==> src/rtl/if_fetch_unit.sv <==
// Instruction-fetch stage: owns the PC, issues one-outstanding req/ack reads
// and presents the fetched instruction to the IF/ID register (captured on negedge).
module if_fetch_unit #(
  parameter logic [31:0] RESET_PC = 32'h0000_0000
) (
  input  logic        CLK,
  input  logic        RST,
  input  logic        stall,
  input  logic        flush,
  input  logic [31:0] flush_target,
  output logic        imem_req,
  output logic [31:0] imem_addr,
  input  logic [31:0] imem_rdata,
  input  logic        imem_ack,
  output logic [31:0] next_PC,
  output logic [31:0] instruct,
  output logic [5:0]  Opcode,
  output logic [5:0]  Funct,
  output logic        valid,
  output logic [1:0]  o_dbg_state
);

  typedef enum logic [1:0] {
    S_FETCH = 2'd0,
    S_HOLD  = 2'd1,
    S_DRAIN = 2'd2
  } state_t;

  state_t      r_state;
  logic [31:0] r_pc;
  logic [31:0] r_req_addr;
  logic [31:0] r_buf_data;
  logic [31:0] r_buf_pc;
  logic [31:0] r_next_pc;
  logic [31:0] r_instruct;
  logic        r_valid;

  logic [31:0] w_flush_pc;
  logic [31:0] w_req_inc;

  assign w_flush_pc = {flush_target[31:2], 2'b00};
  assign w_req_inc  = r_req_addr + 32'd4;

  // Memory handshake: imem_req is high in FETCH/DRAIN and imem_addr is the
  // registered r_req_addr; both stay put until the cycle in which imem_ack is
  // high, which completes the read in that same cycle (imem_rdata valid then).
  assign imem_req    = ((r_state == S_FETCH) || (r_state == S_DRAIN)) && !RST;
  assign imem_addr   = r_req_addr;
  assign next_PC     = r_next_pc;
  assign instruct    = r_instruct;
  assign Opcode      = r_instruct[31:26];
  assign Funct       = r_instruct[5:0];
  assign valid       = r_valid;
  assign o_dbg_state = r_state;

  always_ff @(posedge CLK) begin
    if (RST) begin
      r_state    <= S_FETCH;
      r_pc       <= RESET_PC;
      r_req_addr <= RESET_PC;
      r_buf_data <= 32'd0;
      r_buf_pc   <= 32'd0;
      r_next_pc  <= 32'd0;
      r_instruct <= 32'd0;
      r_valid    <= 1'b0;
    end else if (flush) begin
      r_pc       <= w_flush_pc;
      r_valid    <= 1'b0;
      r_instruct <= 32'd0;
      r_next_pc  <= 32'd0;
      r_buf_data <= 32'd0;
      r_buf_pc   <= 32'd0;
      case (r_state)
        S_FETCH: begin
          // An unacknowledged read cannot be withdrawn, so it is drained first.
          if (imem_ack) begin
            r_req_addr <= w_flush_pc;
            r_state    <= S_FETCH;
          end else begin
            r_state <= S_DRAIN;
          end
        end
        S_HOLD: begin
          r_req_addr <= w_flush_pc;
          r_state    <= S_FETCH;
        end
        default: r_state <= S_DRAIN;
      endcase
    end else begin
      case (r_state)
        S_FETCH: begin
          if (imem_ack) begin
            if (!stall) begin
              r_instruct <= imem_rdata;
              r_next_pc  <= w_req_inc;
              r_valid    <= 1'b1;
              r_pc       <= w_req_inc;
              r_req_addr <= w_req_inc;
            end else begin
              r_buf_data <= imem_rdata;
              r_buf_pc   <= w_req_inc;
              r_pc       <= w_req_inc;
              r_state    <= S_HOLD;
            end
          end
        end
        S_HOLD: begin
          if (!stall) begin
            r_instruct <= r_buf_data;
            r_next_pc  <= r_buf_pc;
            r_valid    <= 1'b1;
            r_req_addr <= r_pc;
            r_state    <= S_FETCH;
          end
        end
        S_DRAIN: begin
          if (imem_ack) begin
            r_req_addr <= r_pc;
            r_state    <= S_FETCH;
          end
        end
        default: r_state <= S_FETCH;
      endcase
    end
  end

endmodule

==> config.mk <==
export PLATFORM = ihp-sg13g2
export DESIGN_NAME = if_fetch_unit
export DESIGN_NICKNAME = d
export VERILOG_FILES = /design/src/rtl/if_fetch_unit.sv
export SDC_FILE = /design/constraint.sdc
export NUM_CORES = 1
export LEC_CHECK = 0
export BUFFER_PORTS_ARGS = -buffer_cell sg13g2_buf_2
export CORE_MARGIN = 20
export CORE_UTILIZATION = 35
export CTS_CLUSTER_DIAMETER = 100
export DETAILED_ROUTE_END_ITERATION = 8
export PLACE_DENSITY = 0.56
export RECOVER_POWER = 100
export SLEW_MARGIN = 5
export SYNTH_ARGS = -nofsm -noshare
export SYNTH_HDL_FRONTEND = slang
export SYNTH_SLANG_ARGS = --single-unit
==> constraint.sdc <==
create_clock -name CLK -period 1.3 [get_ports CLK]
set_input_delay 0.26 -clock CLK [delete_from_list [all_inputs] [get_ports CLK]]
set_output_delay 0.26 -clock CLK [all_outputs]
set_load 0.1 [all_outputs]
==> After elaboration in Yosys (flattened, before gate mapping) <==
Cells that the tools add are included.
{ "word_totals": {"regBits": 195, "input_bits": 69, "out_inout_bits": 112, "elab_cells": 65} }
{ "op_classes": {"addsub": 1, "n_eq_ne": 11, "muxes": 28, "n_reduce_logical": 16} }
{ "ops": {"columns": ["cell", "count"], "rows": [
  ["$mux W32", 13],
  ["$pmux W32 S2", 3],
  ["$pmux W32 S3", 1],
  ["$add A32 B3 Y32 const B", 1],
  ["$ne A3 B3 Y1 const B", 5],
  ["$mux W2", 6],
  ["$reduce_and A4 Y1", 2],
  ["$ne A2 B2 Y1 const B", 3],
  ["$pmux W2 S3", 1],
  ["$reduce_and A2 Y1", 3],
  ["$reduce_and A6 Y1", 1],
  ["$reduce_bool A2 Y1", 3],
  ["$pmux W2 S2", 1],
  ["$ne A3 B1 Y1 const B", 1],
  ["$reduce_and A3 Y1", 1],
  ["$reduce_bool A3 Y1", 1],
  ["$eq A2 B1 Y1 const B", 1],
  ["$eq A2 B2 Y1 const B", 1],
  ["$logic_not A2 Y1", 1],
  ["$mux W1", 2],
  ["$pmux W1 S2", 1],
  ["$reduce_or A2 Y1", 1],
  ["$logic_and A1 B1 Y1", 1],
  ["$logic_not A1 Y1", 1],
  ["$logic_or A1 B1 Y1", 1]
]} }

==> Logic depth before layout (Yosys ltp) <==
Gate-level depths: netlist of run 1.
{ "logic_depth": {"ltp_word": 5, "mapped_depth": 9, "ltp_nobuf": 5} }

==> Worst setup path after synthesis of run 1 <==
OpenSTA, ideal clock, no wires.
{ "synth_timing": {"path_kind": "reg2reg", "startpoint": "register r_req_addr[7], in the netlist imem_addr[7]", "endpoint": "register r_pc[31]", "setup_time_ns": 0.128, "arrival_time_ns": 1.576, "required_time_ns": 1.172, "path_slack_ns": -0.404, "path_stages_with_launch": 9, "n_path_buf": 3, "period_less_slack_ns": 1.704, "path_cell_list": "dfrbpq_1 > buf_8 > nand4_1 > nor4_2 > buf_8 > and3_1 > buf_4 > mux2_1 > o21ai_1"} }
{ "synth_between": {"elab_chain_cells": 4} }
{ "synth_lines": {"columns": ["item", "line_no", "source"], "rows": [
  ["from (decl)", "31", "logic [31:0] r_req_addr;"],
  ["from (signal assigned)", "77", "r_req_addr <= w_flush_pc;"],
  ["from (signal assigned)", "84", "r_req_addr <= w_flush_pc;"],
  ["from (signal assigned)", "98", "r_req_addr <= w_req_inc;"],
  ["$add A32 B3 Y32", "42", "assign w_req_inc = r_req_addr + 32'd4;"],
  ["$mux W32", "92", "if (imem_ack) begin"],
  ["$mux W32", "90", "case (r_state)"],
  ["$mux W32", "66", "end else if (flush) begin"],
  ["to (signal assigned)", "67", "r_pc <= w_flush_pc;"],
  ["to (signal assigned)", "97", "r_pc <= w_req_inc;"],
  ["to (signal assigned)", "102", "r_pc <= w_req_inc;"],
  ["to (decl)", "30", "logic [31:0] r_pc;"]
]} }
No other way between the ends. The select of a mux whose other input is x is not followed.
A chain may end at the register's enable or synchronous reset.

==> Final worst setup path of run 1 <==
{ "layout_timing": {"startpoint": "register r_req_addr[7], in the netlist imem_addr[7]", "endpoint": "register r_next_pc[12], in the netlist next_PC[12]"} }
{ "layout_between": {"elab_chain_cells": 4} }
{ "layout_lines": {"columns": ["item", "line_no", "source"], "rows": [
  ["$add A32 B3 Y32", "42", null],
  ["$mux W32", "93", "if (!stall) begin"],
  ["$mux W32", "92", null],
  ["$pmux W32 S2", "90", null],
  ["to (signal assigned)", "95", "r_next_pc <= w_req_inc;"],
  ["to (signal assigned)", "110", "r_next_pc <= r_buf_pc;"],
  ["to (decl)", "34", "logic [31:0] r_next_pc;"]
]} }
No other way between the ends. The select of a mux whose other input is x is not followed.

==> results.md, run 1 <==
| Step | Result | Value |
|:---|:---|:---|
| detailed routing | Final WL | 52,080 um |
| cts | H-tree depth reported by CTS | 5 |
| floorplanning | Initial core utilization | 35.77% |
| grt | Initial antenna violation count | 0 |
| outcome | Violations in the final reports | fanout limit, setup timing |
| critical path | Family with the most delay on the worst path | simple AND/OR/NAND/NOR gates |
| floorplanning | Die outline area | 77,860 um^2 |
| detailed routing | Wire length on Metal4 | 1278 um |
| synth | Post-synthesis cell type with the largest combined area | sg13g2_dfrbpq_1 |
| critical path | Sort of element at the end of the critical path | flip-flop |
| detailed routing | Number of iterations in the first detailed-routing pass | 5 |
| synth | Sequential cell area fraction in the yosys report | 47.77% |
| synth | Distinct cell type count after synthesis | 35 |
| synth | Post-synthesis cell count | 1,275 |
| pwr | Leak | 1954 nW |
| cts | TritonCTS clock tree | built |
| cts | Reg clk slew, reported paths | 0.03 ns |
| outcome | Run status | finished with violations |
| critical path | Arrival @ worst endpoint | 1.64 ns |
| grt | Vias in the first global route | 11,080 |
| timing | Fin Hold WS | 0.05473 ns |
| synth | Total number of yosys warnings | 1 |
| cts | Hold bufs inserted after CTS | 0 |
| cts | Source-to-sink clock delay at the later pin of the worst-skew pair | 0.38 ns |
| synth | Area fraction of the dominant cell type after synthesis | 47.77% |
| floorplanning | Top-level I/O count | 181 |
| critical path | Count of buffering cells on the critical path with inverters included | 3 |
| pwr | Power per cell area | 595.9 nW/um^2 |
| synth | Post-synthesis average cell area | 15.68 um^2 |
| detailed routing | Remaining antenna violation count after routing | 0 |
| timing | Final critical-path share of the clock period | 106.2% |
| timing | Setup TNS | -1.557 ns |
| timing | Min Clock Period, post-route | 1.381 ns |
| cts | Number of buffers on the longest clock path | 3 |
| detailed routing | Drt wl/cell | 27.49 um |
| grt | Total global routing overflow | 0 |
| timing | Pins over their fanout limit | 1 |
| synth | Top cells by area, synth | sg13g2_dfrbpq_1, sg13g2_a21oi_1, sg13g2_o21ai_1, sg13g2_nand2_1, sg13g2_nor2_1 |
| pwr | Total design power | 16.19 mW |
| timing | Hold Violations, Final | 0 |
| timing | Setup repair after global routing missed its margin | true |
| synth | Top-count cell post-synth | sg13g2_dfrbpq_1 |
| detailed routing | Initial DRC count | 395 |
| timing | Final slew viol count | 0 |
| grt | Maximum number of pins on one net before global-route repair | 17 |
| layout | Non-Filler Cell Area, Final | 27,160 um^2 |
| grt | Global routing usage summed across all routing layers | 8.667% |
| layout | Net count reported at finish | 1,958 |
| run | Maxcap violations | 0 |
| critical path | Sequence of cells on the critical path | buf_1 > and4_2 > buf_2 > nand4_1 > xnor2_1 > buf_4 > o21ai_1 > a21oi_1 |
| timing | Layout Skew | 0.009347 ns |
| critical path | Critical path data required time | 1.56 ns |
| synth | Synth cell count leaders | sg13g2_dfrbpq_1, sg13g2_nand2_1, sg13g2_nor2_1, sg13g2_a21oi_1, sg13g2_o21ai_1 |
| floorplanning | Tapcells | 0 |
| placement | HPWL reported at the end of detailed placement | 40,850 um |
| timing | Actual slew at the worst max-slew pin | 0.4310 ns |
| synth | Post-synthesis register bit count | 195 |
| layout | Diodes inserted | 0 |
| critical path | Crit path largest cell delay | 0.20 ns |
| detailed routing | Post-route Metal2 wirelength | 26,240 um |
| timing | Worst slew margin | 82.81% |
| floorplanning | Core area | 55,910 um^2 |
| worst hold path | Type of the worst min-delay path | input pin to flip-flop |
| critical path | WS Path Type | flip-flop to flip-flop |
| floorplanning | Vertical die dimension | 279.0 um |
| placement | Total cell area at the placement stage | 24,680 um^2 |
| placement | Number of input and output port buffers inserted | 178 |
| grt | Wire length of the first global-routing pass | 77,720 um |
| detailed routing | Detailed-routed wire length on Metal3 | 24,560 um |
| critical path | Cell with the biggest individual delay on the critical path | sg13g2_dfrbpq_1 |
| timing | Total of endpoints with negative setup slack in the final report | 51 |
| layout | Filler Cell Count | 3,352 |
| synth | Cell area after synthesis | 20,000 um^2 |
| timing | PnR worst setup slack | -0.08090 ns |
| floorplanning | Row count | 62 |
| layout | Ratio of cells with drive above 1 in the final layout | 25.77% |
| placement | Final weighted congestion in routability-driven placement | 0.5156 |
| detailed routing | Via count normalized by instance count | 5.577 |
| detailed routing | DRC violations left | 0 |
| pwr | Worst ir drop on vdd | 23.99 mV |
| floorplanning | Die width | 279.0 um |
| cts | Clock Sink Count | 195 |
| critical path | Nature of the critical path startpoint | flip-flop |
| critical path | Worst-path maximum fanout | 4 |
| synth | Main synth FF type | sg13g2_dfrbpq_1 |
| timing | Top achievable clock speed | 0.7242 GHz |
| cts | CTS Root Cell | sg13g2_buf_8 |
| layout | Area Growth Syn to Fin | 35.83% |
| cts | CTS buffer count | 49 |
| detailed routing | Vias post-DR | 10,560 |
-- metal layers --
layer / GRT usage (%) / vias to the layer above / part of all wire (%)
Metal5: 0 / - / 0
Metal4: 0.1162 / 0 / 2.5
Metal3: 14.92 / 187 / 47
Metal2: 20.13 / 4789 / 50
Metal1: - / 5587 / -
-- cell type report --
cell class | count | area, um^2 | share of cell area [%]
timing repair buffer | 516 | 5287 | 19.47
clock inverter | 3 | 16.33 | 0.06012
sequential | 195 | 9596 | 35.33
clock buffer | 53 | 1533 | 5.645
multi-input combinational | 906 | 9172 | 33.77
inverter | 26 | 141.5 | 0.5210
tie | 195 | 1415 | 5.210
-- worst reg2reg max path: cells and delay by family (launching register included) --
family | cells | stage delay (ns)
buffers and inverters | 3 | 0.34
AOI/OAI and AO/OA | 2 | 0.16
xor gates and xnor gates | 1 | 0.19
DFF | 1 | 0.20
and+or+nand+nor | 2 | 0.39
-- sequential cells by signal (all words and copies together) (netlist names) --
signal	cells
r_buf_data	32
instruct	32
imem_addr	32
r_pc	32
next_PC	32
r_buf_pc	32
o_dbg_state	2
valid	1
-- logic make-up (layout without fill, tap and decap cells) --
kind of cell	Yosys count	after routing	synth area share [%]
other	1	195	0.03630
buffers and inverters	173	598	8.230
and+or+nand+nor	531	531	23.49
muxes	40	40	3.630
xor gates and xnor gates	22	22	1.597
DFF	195	195	47.77
AOI/OAI and AO/OA	313	313	15.24
-- where the power goes --
| group | switching (mW) | internal [mW] |
|---|---|---|
| Sequential | 0.0856 | 8.41 |
| Combinational | 1.34 | 0.675 |
| Clock | 1.97 | 3.70 |
-- metrics by stage --
| step | setup slack [ns] | util (%) | instances |
|---|---|---|---|
| detailed placement | -0.09698 | 44.14 | 1798 |
| CTS | -0.07466 | 47.63 | 1874 |
| global route | -0.1554 | 48.58 | 1894 |
| floorplan | -0.2143 | - | 1469 |
| finish | -0.08090 | 48.58 | 1894 |
| global placement | -0.05281 | 44.10 | 1795 |
-- placed cells by master, fill, tap and decap left out, types with 54 or more instances in the layout --
cell type	instances
sg13g2_buf_2	240
sg13g2_tiehi	195
sg13g2_buf_1	194
sg13g2_dfrbpq_1	171
sg13g2_nand2_1	136
sg13g2_nor2_1	129
sg13g2_o21ai_1	121
sg13g2_a21oi_1	115
sg13g2_buf_8	76
sg13g2_nor3_1	54
-- path summary, 6_finish.rpt --
check             slack, ns  cells past startpoint             end           start
setup / recovery      -0.08                      8     next_PC[12]    imem_addr[7]
hold reg to reg        0.29                      2      next_PC[5]      next_PC[5]
hold / removal         0.05                      3  r_buf_data[24]  imem_rdata[24]
setup reg to reg      -0.08                      8     next_PC[12]    imem_addr[7]
-- timing repair --
action,in CTS,in global routing
gates resized for setup,37,75
setup buffers,21,28
endpoints found under the setup margin,75,146
pin swaps,35,54
Power figures use the tool's default switching activity.
==> run 2: changes to the inputs <==
--- a/config.mk
+++ b/config.mk
@@ -10,8 +10,9 @@
 export CORE_UTILIZATION = 35
 export CTS_CLUSTER_DIAMETER = 100
 export DETAILED_ROUTE_END_ITERATION = 8
+export MAX_ROUTING_LAYER = Metal4
 export PLACE_DENSITY = 0.56
-export RECOVER_POWER = 100
+export RECOVER_POWER = 50
 export SLEW_MARGIN = 5
 export SYNTH_ARGS = -nofsm -noshare
 export SYNTH_HDL_FRONTEND = slang
==> run 2 against run 1 <==
Combinational power barely moved. Final area barely moved. Maximum frequency fell by 1.0%. Critical path depth rose by 1. Non-clock buffer count rose by 1. Cell count barely moved. Global-route usage rose by 3.3 points. The run still ends with fanout limit, setup timing unresolved. Sequential cell count did not move. First-iteration DRC count rose by 12%.
==> results.md, run 2 (synthesis gave the netlist of run 1 again) <==
| Step | Result | Value | Delta |
|:---|:---|:---|:---|
| outcome | Run status | finished with violations | unchanged |
| outcome | Violations in the final reports | fanout limit, setup timing | unchanged |
| timing | Layout Skew | 0.01024 ns | was 0.009347 ns |
| critical path | Critical path data required time | 1.56 ns | about the same |
| grt | Global routing usage summed across all routing layers | 11.99% | was 8.667% |
| floorplanning | Vertical die dimension | 279.0 um | unchanged |
| layout | Most frequent standard cell in the layout excluding fill and tap cells | sg13g2_buf_2 | unchanged |
| detailed routing | Wire length on Metal4 | 1040 um | was 1278 um |
| detailed routing | Number of iterations in the first detailed-routing pass | 5 | unchanged |
| timing | Fin Hold WS | 0.05473 ns | about the same |
| pwr | Total design power | 16.19 mW | about the same |
| layout | Filler Cell Count | 3,355 | was 3,352 |
| critical path | Most numerous cell on the critical path | sg13g2_buf_8 |  |
| floorplanning | Top-level I/O count | 181 | unchanged |
| layout | Ratio of cells with drive above 1 in the final layout | 25.70% | was 25.77% |
| cts | TritonCTS clock tree | built | unchanged |
| critical path | CP Capture Point | r_pc[25] | was next_PC[12] |
| detailed routing | Remaining antenna violation count after routing | 0 | unchanged |
| placement | Number of input and output port buffers inserted | 178 | unchanged |
| critical path | Nature of the critical path startpoint | flip-flop | unchanged |
| pwr | Worst ir drop on vdd | 24.08 mV | was 23.99 mV |
| cts | CTS buffer count | 49 | unchanged |
| placement | Worst slack, placed | -0.09698 ns | unchanged |
| layout | Diodes inserted | 0 | unchanged |
| critical path | WS Path Type | flip-flop to flip-flop | unchanged |
| critical path | Reg-to-Reg End | r_pc[25] | was next_PC[12] |
| timing | Pins over their fanout limit | 1 | unchanged |
| floorplanning | Tapcells | 0 | unchanged |
| placement | Final weighted congestion in routability-driven placement | 0.6397 | was 0.5156 |
| run | Maxcap violations | 0 | unchanged |
| detailed routing | Vias post-DR | 10,550 | was 10,560 |
| timing | Min Clock Period, post-route | 1.396 ns | was 1.381 ns |
| critical path | Family with the most delay on the worst path | simple AND/OR/NAND/NOR gates | unchanged |
| cts | H-tree depth reported by CTS | 5 | unchanged |
| cts | Clock Sink Count | 195 | unchanged |
| detailed routing | Post-route Metal2 wirelength | 26,550 um | was 26,240 um |
| timing | Top achievable clock speed | 0.7166 GHz | was 0.7242 GHz |
| critical path | Worst Reg2Reg Path Length in Cells | 9 | was 8 |
| timing | PnR worst setup slack | -0.09554 ns | was -0.08090 ns |
| floorplanning | Die width | 279.0 um | unchanged |
| timing | Final critical-path share of the clock period | 107.3% | was 106.2% |
| floorplanning | Core area | 55,910 um^2 | unchanged |
| critical path | Count of buffering cells on the critical path with inverters included | 4 | was 3 |
| timing | Total of endpoints with negative setup slack in the final report | 45 | was 51 |
| layout | Area occupied by multi-input gates | 9157 um^2 | was 9172 um^2 |
| detailed routing | Via count normalized by instance count | 5.567 | was 5.577 |
| layout | Cell Count, Final, Fillers Out | 1,895 | was 1,894 |
| placement | Number of cells in the design after placement | 1,798 | unchanged |
| critical path | Crit path largest cell delay | 0.20 ns | about the same |
| layout | Commonest cells after routing, fill and taps aside | sg13g2_buf_2, sg13g2_buf_1, sg13g2_tiehi, sg13g2_dfrbpq_1, sg13g2_nand2_1 | was sg13g2_buf_2, sg13g2_tiehi, sg13g2_buf_1, sg13g2_dfrbpq_1, sg13g2_nand2_1 |
| detailed routing | Drt wl/cell | 27.51 um | was 27.49 um |
| critical path | Flop2flop setup slack | -0.1 ns | was -0.08 ns |
| layout | Area Growth Syn to Fin | 35.94% | was 35.83% |
| critical path | Sequence of cells on the critical path | nand4_1 > buf_4 > nor4_2 > buf_8 > buf_16 > buf_8 > a21oi_2 > nor3_2 > o21ai_1 | was buf_1 > and4_2 > buf_2 > nand4_1 > xnor2_1 > buf_4 > o21ai_1 > a21oi_1 |
| grt | Vias in the first global route | 11,170 | was 11,080 |
| pwr | Leak | 1952 nW | was 1954 nW |
| detailed routing | Final WL | 52,130 um | was 52,080 um |
| cts | Hold bufs inserted after CTS | 0 | unchanged |
| timing | Worst slew margin | 82.81% | unchanged |
| grt | Wire length of the first global-routing pass | 77,800 um | was 77,720 um |
| detailed routing | DRC violations left | 0 | unchanged |
| cts | Number of buffers on the longest clock path | 3 | unchanged |
| critical path | Sort of element at the end of the critical path | flip-flop | unchanged |
| critical path | Reg-to-reg startpoint | imem_addr[2] | was imem_addr[7] |
| grt | Maximum number of pins on one net before global-route repair | 17 | unchanged |
| pwr | Power per cell area | 595.7 nW/um^2 | was 595.9 nW/um^2 |
| timing | Final slew viol count | 0 | unchanged |
| layout | Util after Layout | 48.62% | was 48.58% |
| critical path | Cell with the biggest individual delay on the critical path | sg13g2_nor3_2 | was sg13g2_dfrbpq_1 |
| timing | Hold Violations, Final | 0 | unchanged |
| cts | Reg clk slew, reported paths | 0.03 ns | about the same |
| grt | Initial antenna violation count | 0 | unchanged |
| detailed routing | Initial DRC count | 442 | was 395 |
| critical path | Startpoint of the most critical setup path | imem_addr[2] | was imem_addr[7] |
| worst hold path | Type of the worst min-delay path | input pin to flip-flop | unchanged |
| floorplanning | Die outline area | 77,860 um^2 | unchanged |
| timing | Actual slew at the worst max-slew pin | 0.4310 ns | unchanged |
| layout | Net count reported at finish | 1,959 | was 1,958 |
| timing | Setup repair after global routing missed its margin | true | unchanged |
| cts | Source-to-sink clock delay at the later pin of the worst-skew pair | 0.38 ns | about the same |
| detailed routing | Detailed-routed wire length on Metal3 | 24,540 um | was 24,560 um |
| layout | Register area | 9602 um^2 | was 9596 um^2 |
| placement | Total cell area at the placement stage | 24,680 um^2 | unchanged |
| placement | HPWL reported at the end of detailed placement | 40,850 um | unchanged |
| floorplanning | Initial core utilization | 35.77% | unchanged |
| layout | Non-Filler Cell Area, Final | 27,180 um^2 | was 27,160 um^2 |
| timing | Setup TNS | -1.718 ns | was -1.557 ns |
| floorplanning | Row count | 62 | unchanged |
| grt | Total global routing overflow | 0 | unchanged |
| critical path | Arrival @ worst endpoint | 1.65 ns | was 1.64 ns |
| critical path | Number of cells on the critical path | 9 | was 8 |
| critical path | Worst-path maximum fanout | 8 | was 4 |
| cts | CTS Root Cell | sg13g2_buf_8 | unchanged |
## run 2: changes by cell type in the layout (fill, tap and decap cells not counted), sizes merged
cell and change:
buf +1
## run 2: power breakdown
group	total [mW]	internal, mW	switching, mW
registers	8.50	8.42	0.0841
logic	2.02	0.681	1.34
clock network	5.67	3.70	1.97
## run 2: how the worst min path moves through the flow
stage / from / to / slack (ns) / cells after the start
global placement: next_PC[8] / next_PC[8] / 0.28 / 2
CTS: imem_rdata[10] / r_buf_data[10] / 0.006 / 3
global route: imem_rdata[10] / r_buf_data[10] / 0.01 / 3
finish: imem_rdata[24] / r_buf_data[24] / 0.05 / 3
floorplan: r_buf_data[0] / r_buf_data[0] / 0.28 / 2
detailed placement: valid / valid / 0.28 / 2
## run 2: what timing repair did
action                                  in CTS  in global routing
cloned                                       0                  0
gates resized for setup                     37                 79
endpoints found under the setup margin      75                149
setup buffers                               21                 28
pin swaps                                   35                 62
## run 2: final cells by class
cell class	instances	share of cell area, %
timing repair buffer	517	19.56
clock buffer	53	5.640
multi-input combinational	906	33.69
inverter	26	0.5206
sequential	195	35.32
clock inverter	3	0.06007
tie	195	5.206
## run 2: worst reg2reg max path: cells and delay by family (launching register included)
family / cells / stage delay [ns]
buffers and inverters: 4 / 0.42
DFF: 1 / 0.19
and+or+nand+nor: 3 / 0.51
AOI/OAI and AO/OA: 2 / 0.17
## run 2: metal layers
layer,up-vias,share of wire (%),GRT usage [%]
Metal1,5594,-,-
Metal2,4776,51,20.12
Metal3,179,47,14.94
Metal4,0,2.0,0.1273
Metal5,-,0,-
==> run 3: changes to the inputs <==
--- a/config.mk
+++ b/config.mk
@@ -5,13 +5,14 @@
 export SDC_FILE = /design/constraint.sdc
 export NUM_CORES = 1
 export LEC_CHECK = 0
+export ABC_AREA = 1
 export BUFFER_PORTS_ARGS = -buffer_cell sg13g2_buf_2
 export CORE_MARGIN = 20
 export CORE_UTILIZATION = 35
 export CTS_CLUSTER_DIAMETER = 100
 export DETAILED_ROUTE_END_ITERATION = 8
 export MAX_ROUTING_LAYER = Metal4
-export PLACE_DENSITY = 0.56
+export PLACE_DENSITY = 0.57
 export RECOVER_POWER = 50
 export SLEW_MARGIN = 5
 export SYNTH_ARGS = -nofsm -noshare
==> run 3 against run 2 <==
Clock skew increased by 0.013 ns. Critical path depth increased by 8. Non-clock buffer count decreased by 67. Hold slack improved by 0.038 ns. Via count decreased by 12%. Register-to-register slack got worse by 0.40 ns. Cell count decreased by 7.2%. Highest routed layer unchanged. Sequential cell count unchanged. Sequential share of layout area increased by 3.6 points. First-iteration DRC count decreased by 17%. The run still ends with fanout limit, setup timing unresolved.
==> results.md, run 3 <==
| Step | Result | Value | Delta |
|:---|:---|:---|:---|
| outcome | Run status | finished with violations | unchanged |
| outcome | Violations in the final reports | fanout limit, setup timing | unchanged |
| floorplanning | Die outline area | 70,400 um^2 | was 77,860 um^2 |
| detailed routing | Vias post-DR | 9,236 | was 10,550 |
| grt | Initial antenna violation count | 0 | unchanged |
| synth | Synth cell count leaders | sg13g2_a21oi_1, sg13g2_dfrbpq_1, sg13g2_o21ai_1, sg13g2_inv_1, sg13g2_nand2_1 | was sg13g2_dfrbpq_1, sg13g2_nand2_1, sg13g2_nor2_1, sg13g2_a21oi_1, sg13g2_o21ai_1 |
| layout | Most frequent standard cell in the layout excluding fill and tap cells | sg13g2_buf_2 | unchanged |
| layout | Area Growth Syn to Fin | 38.15% | was 35.94% |
| critical path | Nature of the critical path startpoint | flip-flop | unchanged |
| detailed routing | Highest metal layer with signal wires | Metal4 | unchanged |
| cts | TritonCTS clock tree | built | unchanged |
| placement | Number of input and output port buffers inserted | 178 | unchanged |
| synth | Post-synthesis average cell area | 15.21 um^2 | was 15.68 um^2 |
| synth | Post-synthesis cell type with the largest combined area | sg13g2_dfrbpq_1 | unchanged |
| synth | Main synth FF type | sg13g2_dfrbpq_1 | unchanged |
| synth | Cell area after synthesis | 17,770 um^2 | was 20,000 um^2 |
| layout | Net count reported at finish | 1,824 | was 1,959 |
| layout | Ratio of cells with drive above 1 in the final layout | 24.67% | was 25.70% |
| timing | Final critical-path share of the clock period | 137.8% | was 107.3% |
| timing | PnR worst setup slack | -0.4910 ns | was -0.09554 ns |
| synth | Distinct cell type count after synthesis | 25 | was 35 |
| detailed routing | Via count normalized by instance count | 5.251 | was 5.567 |
| critical path | Arrival @ worst endpoint | 2.04 ns | was 1.65 ns |
| pwr | Power per cell area | 657.2 nW/um^2 | was 595.7 nW/um^2 |
| timing | Actual slew at the worst max-slew pin | 0.4346 ns | was 0.4310 ns |
| floorplanning | Row count | 58 | was 62 |
| timing | Hold Violations, Final | 0 | unchanged |
| pwr | Worst ir drop on vdd | 12.95 mV | was 24.08 mV |
| synth | Top-count cell post-synth | sg13g2_a21oi_1 | was sg13g2_dfrbpq_1 |
| timing | Final slew viol count | 0 | unchanged |
| worst hold path | Terminating pin of the worst hold path | r_buf_data[7] | was r_buf_data[24] |
| worst hold path | Type of the worst min-delay path | input pin to flip-flop | unchanged |
| detailed routing | Initial DRC count | 365 | was 442 |
| grt | Wire length of the first global-routing pass | 63,030 um | was 77,800 um |
| critical path | Worst Reg2Reg Path Length in Cells | 17 | was 9 |
| synth | Post-synthesis register bit count | 195 | unchanged |
| cts | Hold bufs inserted after CTS | 0 | unchanged |
| cts | CTS buffer count | 49 | unchanged |
| timing | Total of endpoints with negative setup slack in the final report | 89 | was 45 |
| timing | Top achievable clock speed | 0.5583 GHz | was 0.7166 GHz |
| timing | Layout Skew | 0.02341 ns | was 0.01024 ns |
| run | Maxcap violations | 0 | unchanged |
| grt | Global routing usage summed across all routing layers | 10.62% | was 11.99% |
| detailed routing | DRC violations left | 0 | unchanged |
| cts | Reg clk slew, reported paths | 0.03 ns | about the same |
| layout | Util after Layout | 49.74% | was 48.62% |
| critical path | Worst-path maximum fanout | 4 | was 8 |
| timing | Min Clock Period, post-route | 1.791 ns | was 1.396 ns |
| floorplanning | Initial core utilization | 36.00% | was 35.77% |
| worst hold path | Hold path start | imem_rdata[7] | was imem_rdata[24] |
| placement | Final weighted congestion in routability-driven placement | 0.6423 | was 0.6397 |
| cts | Clock Sink Count | 195 | unchanged |
| detailed routing | Wire length on Metal4 | 545 um | was 1040 um |
| detailed routing | Post-route Metal2 wirelength | 21,260 um | was 26,550 um |
| grt | Maximum number of pins on one net before global-route repair | 17 | unchanged |
| floorplanning | Top-level I/O count | 181 | unchanged |
| floorplanning | Vertical die dimension | 265.3 um | was 279.0 um |
| placement | HPWL reported at the end of detailed placement | 33,010 um | was 40,850 um |
| timing | Pins over their fanout limit | 1 | unchanged |
| critical path | Critical path data required time | 1.55 ns | was 1.56 ns |
| synth | Area fraction of the dominant cell type after synthesis | 53.76% | was 47.77% |
| grt | Vias in the first global route | 9,657 | was 11,170 |
| critical path | Reg-to-Reg End | r_pc[28] | was r_pc[25] |
| layout | Commonest cells after routing, fill and taps aside | sg13g2_buf_2, sg13g2_tiehi, sg13g2_dfrbpq_1, sg13g2_buf_1, sg13g2_a21oi_1 | was sg13g2_buf_2, sg13g2_buf_1, sg13g2_tiehi, sg13g2_dfrbpq_1, sg13g2_nand2_1 |
| floorplanning | Tapcells | 0 | unchanged |
| synth | Top cells by area, synth | sg13g2_dfrbpq_1, sg13g2_a21oi_1, sg13g2_o21ai_1, sg13g2_nand2_1, sg13g2_inv_1 | was sg13g2_dfrbpq_1, sg13g2_a21oi_1, sg13g2_o21ai_1, sg13g2_nand2_1, sg13g2_nor2_1 |
| detailed routing | Number of iterations in the first detailed-routing pass | 4 | was 5 |
| cts | H-tree depth reported by CTS | 5 | unchanged |
| critical path | WS Path Type | flip-flop to flip-flop | unchanged |
| layout | Filler Cell Count | 2,966 | was 3,355 |
| timing | Fin Hold WS | 0.09248 ns | was 0.05473 ns |
| synth | Sequential cell area fraction in the yosys report | 53.76% | was 47.77% |
| synth | Total number of yosys warnings | 1 | unchanged |
| critical path | Reg-to-reg startpoint | imem_addr[3] | was imem_addr[2] |
| critical path | Sort of element at the end of the critical path | flip-flop | unchanged |
| cts | CTS Root Cell | sg13g2_buf_8 | unchanged |
| synth | Post-synthesis cell count | 1,168 | was 1,275 |
| timing | Worst slew margin | 82.67% | was 82.81% |
| critical path | Flop2flop setup slack | -0.49 ns | was -0.1 ns |
| detailed routing | Remaining antenna violation count after routing | 0 | unchanged |
| cts | Number of buffers on the longest clock path | 3 | unchanged |
| cts | Source-to-sink clock delay at the later pin of the worst-skew pair | 0.38 ns | about the same |
| worst hold path | Hold-critical path depth | 3 | unchanged |
| layout | Diodes inserted | 0 | unchanged |
| floorplanning | Core area | 49,360 um^2 | was 55,910 um^2 |
| detailed routing | Detailed-routed wire length on Metal3 | 20,130 um | was 24,540 um |
| grt | Total global routing overflow | 0 | unchanged |
| detailed routing | Drt wl/cell | 23.84 um | was 27.51 um |
| detailed routing | Final WL | 41,940 um | was 52,130 um |
| floorplanning | Die width | 265.3 um | was 279.0 um |
| placement | Worst slack, placed | -0.5760 ns | was -0.09698 ns |
| pwr | Leak | 1675 nW | was 1952 nW |
| timing | Setup repair after global routing missed its margin | true | unchanged |
## run 3: changes by cell type after synthesis, moves of 25 or more
cell	previous run	this run
sg13g2_mux2_1	40	0
sg13g2_and2_1	30	5
sg13g2_buf_2	44	2
sg13g2_nor3_1	77	6
sg13g2_a21oi_1	133	208
sg13g2_o21ai_1	121	174
sg13g2_inv_1	26	155
sg13g2_nor2_1	136	26
sg13g2_nand3_1	50	13
sg13g2_a221oi_1	12	39
## run 3: metal layers
| layer | GRT usage [%] | vias up |
|---|---|---|
| Metal3 | 13.56 | 102 |
| Metal2 | 17.51 | 4061 |
| Metal5 | - | - |
| Metal4 | 0 | 0 |
| Metal1 | - | 5073 |
## run 3: how the worst max path moves through the flow
| stage | start | cells after the start | slack (ns) | endpoint |
|---|---|---|---|---|
| 6_report | imem_addr[3] | 17 | -0.49 | r_pc[28] |
| 5_1_grt | imem_addr[3] | 15 | -0.64 | r_pc[30] |
| 4_1_cts | imem_addr[3] | 16 | -0.51 | r_buf_pc[28] |
| 3_5_place_dp | imem_addr[3] | 16 | -0.58 | next_PC[28] |
| 3_3_place_gp | imem_addr[3] | 15 | -0.47 | next_PC[26] |
| 2_1_floorplan | imem_addr[2] | 15 | -0.78 | next_PC[29] |
## run 3: report_power, final
part	total [mW]	internal, mW	switching [mW]
Clock	5.59	3.69	1.91
Combinational	1.99	0.612	1.37
Sequential	8.55	8.45	0.103
Total	16.1	12.8	3.38
## run 3: cells by family (layout without fill, tap and decap cells)
group / count (synthesis) / after routing / synth area share, %
AO/OA/AOI/OAI: 469 / 469 / 25.79
XOR/XNOR: 11 / 11 / 0.8986
buffers and inverters: 264 / 661 / 9.343
flip-flops: 195 / 195 / 53.76
other: 1 / 195 / 0.04084
AND/OR/NAND/NOR: 228 / 228 / 10.17
## run 3: cell type report
type / instances / area, um^2 / share of cell area (%)
Sequential cell: 195 / 9560 / 38.94
Clock buffer: 52 / 1526 / 6.216
Clock inverter: 3 / 16.33 / 0.06652
Multi-Input combinational cell: 708 / 6898 / 28.10
Inverter: 156 / 892.7 / 3.636
Timing Repair Buffer: 450 / 4240 / 17.27
Tie cell: 195 / 1415 / 5.765
## run 3: critical path, cell delays in order, from the launching register on
cell	delay (ns)
sg13g2_dfrbpq_2	0.19
sg13g2_nand2_2	0.06
sg13g2_nor3_2	0.08
sg13g2_nand4_1	0.10
sg13g2_buf_2	0.11
sg13g2_nor3_2	0.12
sg13g2_nand3_1	0.14
sg13g2_nor3_2	0.11
sg13g2_nand3_1	0.10
sg13g2_buf_4	0.11
sg13g2_nor3_2	0.09
sg13g2_buf_2	0.12
sg13g2_nand2_2	0.05
sg13g2_nand2b_1	0.05
sg13g2_nand2_2	0.08
sg13g2_inv_2	0.05
sg13g2_nand2_2	0.05
sg13g2_a21oi_2	0.06
## run 3: repair_timing
| action | in CTS | in global routing |
|---|---|---|
| resized for setup | 42 | 72 |
| endpoints found under the setup margin | 88 | 97 |
| gates cloned | 0 | 0 |
| pin swaps | 9 | 14 |
| setup buffers | 12 | 15 |
## run 3: stage by stage
stage / instances / power [mW] / TNS, ns / instance area (um^2)
6_report: 1759 / 16.13 / -26.55 / 24550
3_5_place_dp: 1682 / 10.55 / -32.10 / 22520
5_1_grt: 1759 / 16.71 / -39.58 / 24550
2_1_floorplan: 1362 / 9.825 / -35.90 / 19270
3_3_place_gp: 1681 / 10.53 / -24.41 / 22510
4_1_cts: 1746 / 16.23 / -27.82 / 24300
